## config.mk

```make
export PLATFORM = ihp-sg13g2
export DESIGN_NAME = credit_issuer
export DESIGN_NICKNAME = d
export VERILOG_FILES = /design/src/rtl/credit_issuer.sv
export SDC_FILE = /design/constraint.sdc
export NUM_CORES = 1
export LEC_CHECK = 0
export ABC_AREA = 1
export BUFFER_PORTS_ARGS = -buffer_cell sg13g2_buf_4
export CORE_MARGIN = 25
export CORE_UTILIZATION = 60
export CTS_BUF_LIST = sg13g2_buf_16
export CTS_CLUSTER_SIZE = 7
export DETAILED_ROUTE_END_ITERATION = 8
export GPL_ROUTABILITY_DRIVEN = 0
export PLACE_DENSITY = 0.82
export SETUP_SLACK_MARGIN = 0.3
export SLEW_MARGIN = 20
export SYNTH_ARGS = -nofsm -noshare
export SYNTH_HDL_FRONTEND = slang
export SYNTH_SLANG_ARGS = --single-unit
```

## constraint.sdc

```tcl
create_clock -name clk -period 3 [get_ports clk]
set_clock_uncertainty 0.2 [all_clocks]
set_input_delay 0.6 -clock clk [delete_from_list [all_inputs] [get_ports clk]]
set_output_delay 0.6 -clock clk [all_outputs]
set_load 0.02 [all_outputs]
```

## src/rtl/credit_issuer.sv

```systemverilog
// -----------------------------------------------------------------------------
// credit_issuer
//
// Receive-side partner of a link's transmit credit counter. Arriving flits are
// buffered in a DEPTH-entry circular FIFO that feeds the router input, and the
// block hands absolute credit grants back to the link partner. A grant is only
// offered once every previously granted credit has been consumed. At that
// moment nothing is in flight, so overwriting the partner's counter with the
// current free-slot count is exact.
//
// Ports:
//   clk           clock, all logic on the rising edge
//   rst           synchronous active-high reset
//   rx_valid      a flit arrives this cycle (no backpressure possible)
//   rx_flit       the arriving flit
//   out_valid     FIFO head is valid toward the router
//   out_flit      FIFO head flit
//   out_ready     router takes the head this cycle
//   credit_out    absolute credit grant (free slots, zero-extended)
//   credit_valid  a grant is pending
//   credit_ready  link transmitter takes the grant this cycle
//   overflow      sticky: flit lost because the FIFO was full with no pop
//   proto_err     sticky: flit arrived while no credit was outstanding
// -----------------------------------------------------------------------------
module credit_issuer #(
  parameter int DEPTH        = 8,
  parameter int FLIT_W       = 32,
  parameter int CREDIT_WIDTH = 8
) (
  input  logic                    clk,
  input  logic                    rst,
  input  logic                    rx_valid,
  input  logic [FLIT_W-1:0]       rx_flit,
  output logic                    out_valid,
  output logic [FLIT_W-1:0]       out_flit,
  input  logic                    out_ready,
  output logic [CREDIT_WIDTH-1:0] credit_out,
  output logic                    credit_valid,
  input  logic                    credit_ready,
  output logic                    overflow,
  output logic                    proto_err
);

  localparam int PTR_W = (DEPTH > 1) ? $clog2(DEPTH) : 1;
  localparam int CNT_W = $clog2(DEPTH + 1);

  localparam logic [PTR_W-1:0] LAST_PTR = PTR_W'(DEPTH - 1);
  localparam logic [CNT_W-1:0] DEPTH_C  = CNT_W'(DEPTH);

  typedef enum logic {
    S_WAIT,
    S_PEND
  } state_t;

  logic [FLIT_W-1:0]       mem_q [DEPTH];
  logic [PTR_W-1:0]        rdPtr_q, rdPtr_d;
  logic [PTR_W-1:0]        wrPtr_q, wrPtr_d;
  logic [CNT_W-1:0]        count_q, count_d;
  logic [CREDIT_WIDTH-1:0] outstanding_q, outstanding_d;
  logic                    overflow_q, overflow_d;
  logic                    protoErr_q, protoErr_d;
  state_t                  state_q, state_d;

  logic                    doPush;
  logic                    doPop;
  logic                    doGrant;
  logic                    doStore;
  logic                    fifoFull;
  logic [CNT_W-1:0]        freeSlots;
  logic [CREDIT_WIDTH-1:0] freeCredit;

  // Pointer advance with wrap at DEPTH, which need not be a power of two.
  function automatic logic [PTR_W-1:0] ptrInc(input logic [PTR_W-1:0] p);
    return (p == LAST_PTR) ? '0 : p + PTR_W'(1);
  endfunction

  // Handshake decode. A push into a full FIFO is still stored when the head
  // leaves in the same cycle, because the slot it vacates is reused.
  always_comb begin
    fifoFull   = (count_q == DEPTH_C);
    freeSlots  = DEPTH_C - count_q;
    freeCredit = CREDIT_WIDTH'(freeSlots);
    doPush     = rx_valid;
    doPop      = out_valid & out_ready;
    doGrant    = credit_valid & credit_ready;
    doStore    = doPush & (!fifoFull | doPop);
  end

  // FIFO bookkeeping and sticky error flags.
  always_comb begin
    rdPtr_d    = doPop   ? ptrInc(rdPtr_q) : rdPtr_q;
    wrPtr_d    = doStore ? ptrInc(wrPtr_q) : wrPtr_q;
    count_d    = count_q + CNT_W'(doStore) - CNT_W'(doPop);
    overflow_d = overflow_q | (doPush & fifoFull & !doPop);
    protoErr_d = protoErr_q | (doPush & (outstanding_q == '0));
  end

  // Outstanding credit tracking. A grant overwrites the partner's counter, so
  // the local copy restarts from the granted value, less any flit arriving in
  // the same cycle. Saturation guards the degenerate zero-credit grant that
  // can only follow illegal pushes.
  always_comb begin
    outstanding_d = outstanding_q;
    if (doGrant) begin
      if (freeCredit == '0) begin
        outstanding_d = '0;
      end else begin
        outstanding_d = freeCredit - CREDIT_WIDTH'(doPush);
      end
    end else if (doPush && (outstanding_q != '0)) begin
      outstanding_d = outstanding_q - CREDIT_WIDTH'(1);
    end
  end

  // Credit FSM next state: arm only when every granted credit is used up and
  // there is at least one slot to offer.
  always_comb begin
    state_d = state_q;
    case (state_q)
      S_WAIT: begin
        if ((outstanding_q == '0) && (freeSlots != '0)) begin
          state_d = S_PEND;
        end
      end
      S_PEND: begin
        if (credit_ready) begin
          state_d = S_WAIT;
        end
      end
      default: state_d = S_PEND;
    endcase
  end

  // Credit FSM outputs. The offered value tracks free slots live, so it can
  // only grow while pending as the router drains entries.
  always_comb begin
    credit_valid = (state_q == S_PEND);
    credit_out   = (state_q == S_PEND) ? freeCredit : '0;
  end

  // FIFO head and flag outputs.
  always_comb begin
    out_valid = (count_q != '0);
    out_flit  = mem_q[rdPtr_q];
    overflow  = overflow_q;
    proto_err = protoErr_q;
  end

  // Control state register. Reset leaves a full-depth grant pending.
  always_ff @(posedge clk) begin
    if (rst) begin
      rdPtr_q       <= '0;
      wrPtr_q       <= '0;
      count_q       <= '0;
      outstanding_q <= '0;
      overflow_q    <= 1'b0;
      protoErr_q    <= 1'b0;
      state_q       <= S_PEND;
    end else begin
      rdPtr_q       <= rdPtr_d;
      wrPtr_q       <= wrPtr_d;
      count_q       <= count_d;
      outstanding_q <= outstanding_d;
      overflow_q    <= overflow_d;
      protoErr_q    <= protoErr_d;
      state_q       <= state_d;
    end
  end

  // Flit storage carries no reset; entries are only read once written.
  always_ff @(posedge clk) begin
    if (doStore) begin
      mem_q[wrPtr_q] <= rx_flit;
    end
  end

endmodule
```

## ihp-sg13g2_excerpts/config.mk

```make
# Some lines of ihp-sg13g2/config.mk
# A value set with ?= is a default, which the design's own settings replace.
export DONT_USE_CELLS += \
sg13g2_lgcp_1 \
sg13g2_sighold \
sg13g2_slgcp_1 \
sg13g2_dfrbp_2
export IO_PLACER_V ?= Metal2
export IO_PLACER_H ?= Metal3
export MIN_ROUTING_LAYER    ?= Metal2
export MAX_ROUTING_LAYER    ?= Metal5
```

## ihp-sg13g2_excerpts/tech.lef

```lef
# Some lines of ihp-sg13g2/lef/sg13g2_tech.lef
LAYER Metal1
  TYPE ROUTING ;
  DIRECTION HORIZONTAL ;
  PITCH 0.42 ;
  WIDTH 0.16 ;
END Metal1
LAYER Metal2
  TYPE ROUTING ;
  DIRECTION VERTICAL ;
  PITCH 0.48 ;
  WIDTH 0.20 ;
END Metal2
LAYER Metal3
  TYPE ROUTING ;
  DIRECTION HORIZONTAL ;
  PITCH 0.42 ;
  WIDTH 0.20 ;
END Metal3
LAYER Metal4
  TYPE ROUTING ;
  DIRECTION VERTICAL ;
  PITCH 0.48 ;
  WIDTH 0.20 ;
END Metal4
LAYER Metal5
  TYPE ROUTING ;
  DIRECTION HORIZONTAL ;
  PITCH 0.42 ;
  WIDTH 0.20 ;
END Metal5
# Some lines of ihp-sg13g2/lef/sg13g2_stdcell.lef
SITE CoreSite
  CLASS CORE ;
  SIZE 0.48 BY 3.78 ;
END CoreSite
```

## ihp-sg13g2_excerpts/setRC.tcl

```tcl
# Some lines of ihp-sg13g2/setRC.tcl
# kohm/um and pF/um, for estimates until the routed wires are extracted.
set_layer_rc -layer Metal2 -resistance 2.53519E-03 -capacitance 1.69121E-04
set_layer_rc -layer Metal3 -resistance 1.54329E-03 -capacitance 1.82832E-04
set_layer_rc -layer Metal4 -resistance 6.31424E-04 -capacitance 1.66454E-04
set_layer_rc -layer Metal5 -resistance 6.84051E-04 -capacitance 8.57431E-05
set_wire_rc -signal -resistance 2.07259E-03 -capacitance 1.73072E-04
set_wire_rc -clock -resistance 2.48603E-03 -capacitance 1.44812E-04
```

## ihp-sg13g2_excerpts/cells.lib

```liberty
/* An excerpt, not the whole library; the values are those that the flow read. Cells: for some kinds
   of gate, the type with the most instances after synthesis. It also covers part of the worst setup
   path after synthesis. Some of that path's arcs have their delay table, in full. Where several
   tables fit an arc's edges, the slowest sets its delay; tables that set no delay on this path are
   left out. Other cells, attributes and tables are omitted. */
/* ihp-sg13g2/lib/sg13g2_stdcell_typ_1p20V_25C.lib */
library (sg13g2_stdcell_typ_1p20V_25C) {
  delay_model : table_lookup;
  capacitive_load_unit (1,pf);
  leakage_power_unit : "1pW";
  time_unit : "1ns";
  voltage_unit : "1V";
  nom_temperature : 25;
  nom_voltage : 1.2;
  operating_conditions (sg13g2_stdcell_typ_1p20V_25C) {
    process : 1;
    temperature : 25;
    voltage : 1.2;
  }
  lu_table_template (TIMING_DELAY_7x7ds1) {
    variable_1 : input_net_transition;
    variable_2 : total_output_net_capacitance;
  }
  cell (sg13g2_dfrbpq_1) {
    area : 48.9888;
    cell_leakage_power : 510.516;
    pin (Q) {
      direction : "output";
      function : "IQ";
    }
    pin (CLK) {
      direction : "input";
      capacitance : 0.00276968;
    }
    pin (D) {
      direction : "input";
      capacitance : 0.00141962;
    }
    pin (RESET_B) {
      direction : "input";
      capacitance : 0.00508666;
    }
    ff (IQ,IQN) {
      clear : "RESET_B'";
      clocked_on : "CLK";
      next_state : "D";
    }
  }
  cell (sg13g2_inv_1) {
    area : 5.4432;
    cell_leakage_power : 63.0032;
    pin (Y) {
      direction : "output";
      function : "!(A)";
    }
    pin (A) {
      direction : "input";
      capacitance : 0.00286745;
    }
  }
  cell (sg13g2_inv_4) {
    area : 10.8864;
    pin (Y) {
      direction : "output";
      function : "!(A)";
      timing () {
        related_pin : "A";
        timing_sense : negative_unate;
        timing_type : combinational;
        cell_rise (TIMING_DELAY_7x7ds1) {
          index_1 ("0.0186, 0.0966, 0.174, 0.3294, 0.6408, 1.263, 2.5074");
          index_2 ("0.001, 0.0936, 0.156, 0.2592, 0.432, 0.72, 1.2");
          values ( \
            "0.01671, 0.0844096, 0.127816, 0.19952, 0.319393, 0.519524, 0.852236", \
            "0.031066, 0.126824, 0.17191, 0.243966, 0.363921, 0.563875, 0.897199", \
            "0.0379709, 0.16034, 0.210845, 0.285806, 0.406411, 0.6062, 0.939507", \
            "0.0459545, 0.212193, 0.275806, 0.363018, 0.491678, 0.694287, 1.02737", \
            "0.0547583, 0.287164, 0.373185, 0.487323, 0.642389, 0.864387, 1.20605", \
            "0.0626853, 0.384039, 0.507319, 0.662527, 0.868879, 1.14411, 1.53181", \
            "0.0663318, 0.503964, 0.678712, 0.903827, 1.19042, 1.56368, 2.05668" \
          );
        }
      }
    }
    pin (A) {
      direction : "input";
      capacitance : 0.0112211;
    }
  }
  cell (sg13g2_mux2_1) {
    area : 18.144;
    cell_leakage_power : 246.339;
    pin (X) {
      direction : "output";
      function : "(!S*A0)+(S*A1)";
      timing () {
        related_pin : "S";
        timing_sense : negative_unate;
        timing_type : combinational;
        when : "(A0 * !A1)";
        cell_fall (TIMING_DELAY_7x7ds1) {
          index_1 ("0.0186, 0.0966, 0.174, 0.3294, 0.6408, 1.263, 2.5074");
          index_2 ("0.001, 0.0234, 0.039, 0.0648, 0.108, 0.18, 0.3");
          values ( \
            "0.138607, 0.204684, 0.240811, 0.299048, 0.395457, 0.555442, 0.821987", \
            "0.171992, 0.237997, 0.274246, 0.332492, 0.428918, 0.58914, 0.855724", \
            "0.193266, 0.259153, 0.295551, 0.353757, 0.450214, 0.610351, 0.876965", \
            "0.223782, 0.289763, 0.326061, 0.384371, 0.480781, 0.640974, 0.90745", \
            "0.268417, 0.334422, 0.370815, 0.429111, 0.525507, 0.685743, 0.952196", \
            "0.330238, 0.396961, 0.433315, 0.491585, 0.588106, 0.748273, 1.01484", \
            "0.412935, 0.481315, 0.517845, 0.576458, 0.672935, 0.833431, 1.0999" \
          );
        }
      }
    }
    pin (A0) {
      direction : "input";
      capacitance : 0.00278055;
    }
    pin (A1) {
      direction : "input";
      capacitance : 0.00288461;
    }
    pin (S) {
      direction : "input";
      capacitance : 0.00505031;
    }
  }
  cell (sg13g2_nand2_1) {
    area : 7.2576;
    cell_leakage_power : 81.2456;
    pin (Y) {
      direction : "output";
      function : "!(A*B)";
    }
    pin (A) {
      direction : "input";
      capacitance : 0.00288593;
    }
    pin (B) {
      direction : "input";
      capacitance : 0.00297812;
    }
  }
  cell (sg13g2_o21ai_1) {
    area : 9.072;
    cell_leakage_power : 126.64;
    pin (Y) {
      direction : "output";
      function : "!((A1+A2)*B1)";
    }
    pin (A1) {
      direction : "input";
      capacitance : 0.00337155;
    }
    pin (A2) {
      direction : "input";
      capacitance : 0.0033406;
    }
    pin (B1) {
      direction : "input";
      capacitance : 0.00320963;
    }
  }
}
```

; After elaboration in Yosys (flattened, before gate mapping)
; Memories as Yosys holds them, arrays and structs flattened. A register that Yosys moved wholly into a read port is not among the register bits.
; Index checks and enable logic that the tools add are counted.
[totals]
register_bits = 21
input_bits = 37
memories = 1
romBits = 0
word_cells = 51
mem_bits_rw = 256
output_inout_bits = 44
latch_bits = 0
[memory_table]
columns = memory, depth, word_bits, read_ports, rd_ports_with_merged_regs, write_ports, line_no
row1 = mem_q, 8, 32, 1, 1, 1, 55  ; logic [FLIT_W-1:0] mem_q [DEPTH];
[classes]
mul = 0
eq_ne = 3
shifts = 0
n_div = 0
bitwise_logic = 10
n_mux = 13
n_lt_le_gt_ge = 0
addsub = 7
n_reduce_logical = 10
[op_table]
columns = operator, count
row1 = 8-bit two-way mux, 3
row2 = 8-bit zero test, 2
row3 = 3-bit two-way mux, 4
row4 = 4-bit nonzero test, 2
row5 = 8-bit nonzero test, 1
row6 = "8-bit by 1-bit subtractor with 8-bit output, second input constant", 1
row7 = "3-bit by 1-bit adder with 3-bit output, second input constant", 2
row8 = 1-bit AND, 6
row9 = "3-bit equality test, second input constant", 2
row10 = 4-bit by 1-bit subtractor with 5-bit output, 1
row11 = 4-bit by 1-bit adder with 4-bit output, 1
row12 = "4-bit equality test, second input constant", 1
row13 = 1-bit two-way mux, 4
row14 = 4-bit two-way mux, 1
row15 = 4-bit by 1-bit subtractor with 4-bit output, 1
row16 = "4-bit subtractor, first input constant", 1
row17 = 1-bit OR, 3
row18 = 1-bit logical AND, 2
row19 = 1-bit zero test, 2
row20 = 1-bit case mux with 2 select lines, 1
row21 = 2-bit nonzero test, 1
row22 = 1-bit NOT, 1

; Logic depth before layout (Yosys ltp)
[logic_depth]
depth_word = 6
mapped_depth = 11
mapped_depth_nobuf = 10

; Worst setup path before layout
; OpenSTA, ideal clock, no wires.
[synth_timing]
kind = input to register
start = input port rx_valid
end = memory mem_q[0][10]
path_buffers = 2
t_required_ns = 2.678
t_arrival_ns = 1.424
setup_slack_ns = 1.254
setup_time_ns = 0.122
cell_stages = 7
cell_sequence = buf_4 -> nand2_2 -> inv_4 -> nand2_2 -> nor3_2 -> buf_8 -> mux2_1
[synth_between]
elab_chain_len = 3
[synth_rtl]
columns = item, line_no
row1 = start: declaration, 32  ; input logic rx_valid,
row2 = 1-bit AND, 86  ; doStore = doPush & (!fifoFull | doPop);
row3 = 1-bit two-way mux, 172  ; if (doStore) begin
row4 = 1-bit two-way mux (implied by the code), 173  ; mem_q[wrPtr_q] <= rx_flit;
row5 = end: declaration, 55
; Every way passes these cells.

; Cells and area after synthesis, for the excerpt's cell types
[synth_cell_usage]
columns = lib_cell, count, area_um2
row1 = dfrbpq_1, 280, 13716.9
row2 = o21ai_1, 231, 2095.6
row3 = nand2_1, 205, 1487.8
row4 = inv_1, 152, 827.4
row5 = mux2_1, 124, 2249.9
row6 = inv_4, 2, 21.8
row7 = other types (27), 431, 4346.5
row8 = total, 1425, 24745.8

; Worst setup path after synthesis, arc by arc
; OpenSTA, ideal clock, no wires.
[synth_path_start]
kind = input to register
port_arrival_ns = 0.6000
[synth_path_arcs]
columns = lib_cell, pins, edge_in_out, in_slew_ns, output_load_pF, cell_delay_ns, t_out_ns
row1 = buf_4, A -> X, rise -> rise, 0.0000, 0.0354, 0.0890, 0.6890
row2 = nand2_2, B -> Y, rise -> fall, 0.0512, 0.0256, 0.1000, 0.7890
row3 = inv_4, A -> Y, fall -> rise, 0.0904, 0.0144, 0.0434, 0.8324
row4 = nand2_2, A -> Y, rise -> fall, 0.0348, 0.0136, 0.0610, 0.8934
row5 = nor3_2, C -> Y, fall -> rise, 0.0546, 0.0363, 0.2189, 1.1123
row6 = buf_8, A -> X, rise -> rise, 0.2593, 0.0510, 0.1588, 1.2712
row7 = mux2_1, S -> X, rise -> fall, 0.0483, 0.0014, 0.1526, 1.4238
[synth_capture]
t_arrival_ns = 1.4238
t_required_ns = 2.6779
setup_slack_ns = 1.2541

==> metrics.csv <==
metric,value,unit
status,finished clean,
Peak VDD IR,8.61,mV
die extent in y,253,µm
simple-gate share of the synthesized area,10.3,%
top post-synthesis cells by area,"dfrbpq_1, mux2_1, o21ai_1, nand2_1, a21oi_1",
#FFs+latches synth,280,
vias in the first global route,10700,
site row count,53,
Tap Count,0,
Setup crit end,out_flit[26],
worst slew pin tran,0.513,ns
H-tree levels,3,
Placed Cells,1793,
drt pass-1 iters,5,
Compound-Gate Fraction of Synth Area,15.4,%
pre-CTS setup slack,0.583,ns
Final Hold Fails,0,
synth warn,1,
Fmax achieved,399,MHz
Initial Utilization,61.0,%
Mapped Area,24700,µm²
worst skew pair latency,0.26,ns
reg2reg setup slack,0.90,ns
setup ws final,0.492,ns
area delta synth->final,20.5,%
Synth Flop Type,dfrbpq_1,
CP required,2.20,ns
vias after detailed routing,10400,
Leakage,880,nW
CTS tree,built,
Synth area leader,dfrbpq_1,
Yosys cell types,33,
RSZ-0062 raised after global routing,no,
worst flop-to-flop path endpoint,mem_q[5][22]$_DFFE_PP_,
clk root buf,buf_16,
Power Dens Cells,434,nW/µm²
Post-CTS Hold Fix Bufs,0,
final worst path period share,83.6,%
Layout Cells excl Fill,1842,
Fillers,1735,
xor/xnor share of the synthesized area,0.469,%
R2R depth,8,
antenna violations before repair,0,
antenna-violating nets left,0,
Max Slew Vio Count,0,
layout cell share with drive strength beyond 1,9.07,%
Initial DRC Count,712,
R2R Path Start,count_q[0]$_SDFF_PP0_,
Syn Area/Cell,17.4,µm²
Worst setup EP type,output pin,
largest family of logic cells by synthesized area,compound AO/OA/AOI/OAI gates,
Die W,253,µm
setup tns final,0,ns
max-fanout violation count,0,
crit path max fanout,8,
most frequent cell after synthesis,dfrbpq_1,
I/O pins,81,
Post-Syn Instances,1425,
largest net degree at the start of global routing,9,
Final HPWL DP,32.7,mm
layout net count,1881,
Worst Setup Path Type,reg -> out,
Hold Slack,0.0813,ns
Port Buf Inserts,76,
Post-CTS Setup Bufs,0,
top cell type's share of synthesized area,55.4,%
Overall Power,12.9,mW
Hold WC Path Type,reg -> reg,
"Seq/Total Area, Yosys",55.4,%
Synth top cells by count,"dfrbpq_1, o21ai_1, nand2_1",
post-synthesis mux area share,9.41,%
first-pass GRT wire length,70.8,mm
Post-route DRC,0,
maximum capacitance violations,0,
detail-routed net length per standard cell,24.1,µm
CTS sink count,280,
GRT Overall Usage,9.03,%
diode count,0,
maximum buffer depth of the clock tree,3,
final wirelength,44.3,mm
core box area,40600,µm²
worst rel slew slack,79.5,%
clock-pin transition on the worst setup and hold timing paths,0.02,ns
Setup Viol. Count Final,0,
critical path launch point type,flop,
Final min period,2.51,ns
Worst Path Arrival,1.71,ns
area of the die,64100,µm²
Via density,5.67,
CTS Buf Count,49,
total grt overflow,0,
report_power, final:
| part | internal, mW | total, mW | switching, mW |
|---|---|---|---|
| clock | 2.37 | 3.50 | 1.13 |
| sequential | 6.41 | 6.71 | 0.297 |
| combinational | 1.26 | 2.72 | 1.47 |
layout by cell type, fill, tap and decap left out, types with 5 or more instances in the layout:
cell type and instances:
mux2_1 124, inv_1 152, nand2b_1 35, tiehi 280, nor3_2 9, a22oi_1 68
o21ai_1 231, a21oi_1 104, dfrbpq_1 279, nor2_1 23, nand3_1 6, nor3_1 12
buf_4 76, nand2_2 9, buf_16 49, nor2_2 5, buf_2 6, buf_1 138
xnor2_1 6, nand2_1 205
worst max-delay path, cell delays in order, from the launching register on:
cell,delay (ns)
dfrbpq_2,0.25
buf_2,0.15
buf_1,0.16
buf_1,0.19
buf_1,0.19
nand2_1,0.09
o21ai_1,0.06
a21oi_1,0.08
a22oi_1,0.13
buf_4,0.14
registers in the layout, summed over array words and instances, names as in the netlist, named ones only:
signal / cells
mem_q: 256
outstanding_q: 8
count_q: 4
rdPtr_q: 3
wrPtr_q: 3
credit_valid: 1
overflow: 1
proto_err: 1
routing by layer:
layer   vias to the layer above  GRT usage, %  wire, µm
Metal1                     5512             -         -
Metal2                     4626          22.8     23700
Metal3                      302          14.0     18800
Metal4                        4         0.245      1770
Metal5                        -             0         6
final cells by class:
class                           instances  area [µm²]  share of cell area [%]
Clock buffer                           49        2220                    7.46
Inverter                              155         856                    2.87
Timing Repair Buffer                  220        2160                    7.24
Sequential cell                       280       13700                    46.0
Multi-Input combinational cell        854        8790                    29.5
Tie cell                              284        2060                    6.91
worst min path at each step:
stage,startpoint,end,slack [ns],cells after the start
finish,outstanding_q[7]$_SDFFE_PP0P_,outstanding_q[7]$_SDFFE_PP0P_,0.08,1
global route,outstanding_q[7]$_SDFFE_PP0P_,outstanding_q[7]$_SDFFE_PP0P_,0.10,1
CTS,outstanding_q[7]$_SDFFE_PP0P_,outstanding_q[7]$_SDFFE_PP0P_,0.08,1
detailed placement,outstanding_q[7]$_SDFFE_PP0P_,outstanding_q[7]$_SDFFE_PP0P_,0.08,1
global placement,outstanding_q[7]$_SDFFE_PP0P_,outstanding_q[7]$_SDFFE_PP0P_,0.07,1
floorplan,rdPtr_q[2]$_SDFFE_PP0P_,flop,0.06,1
logic make-up (layout without fill, tap and decap cells):
kind of cell | count (synthesis) | count (layout)
simple gates | 313 | 313
flops | 280 | 280
compound gates | 405 | 405
buf+inv | 289 | 424
mux | 128 | 128
other cells | 2 | 284
xor+xnor | 8 | 8
what timing repair did:
item                                    in CTS  in global routing
gates resized for setup                      0                  2
hold endpoints to repair                     0                  0
endpoints found under the setup margin       0                  5
per-stage QoR:
step	cell area (µm²)	util, %
floorplan	26800	-
global placement	27600	68.0
detailed placement	27600	68.0
CTS	29800	73.5
global route	29800	73.5
finish	29800	73.5
Note: power is estimated with default switching activity, not from simulation.
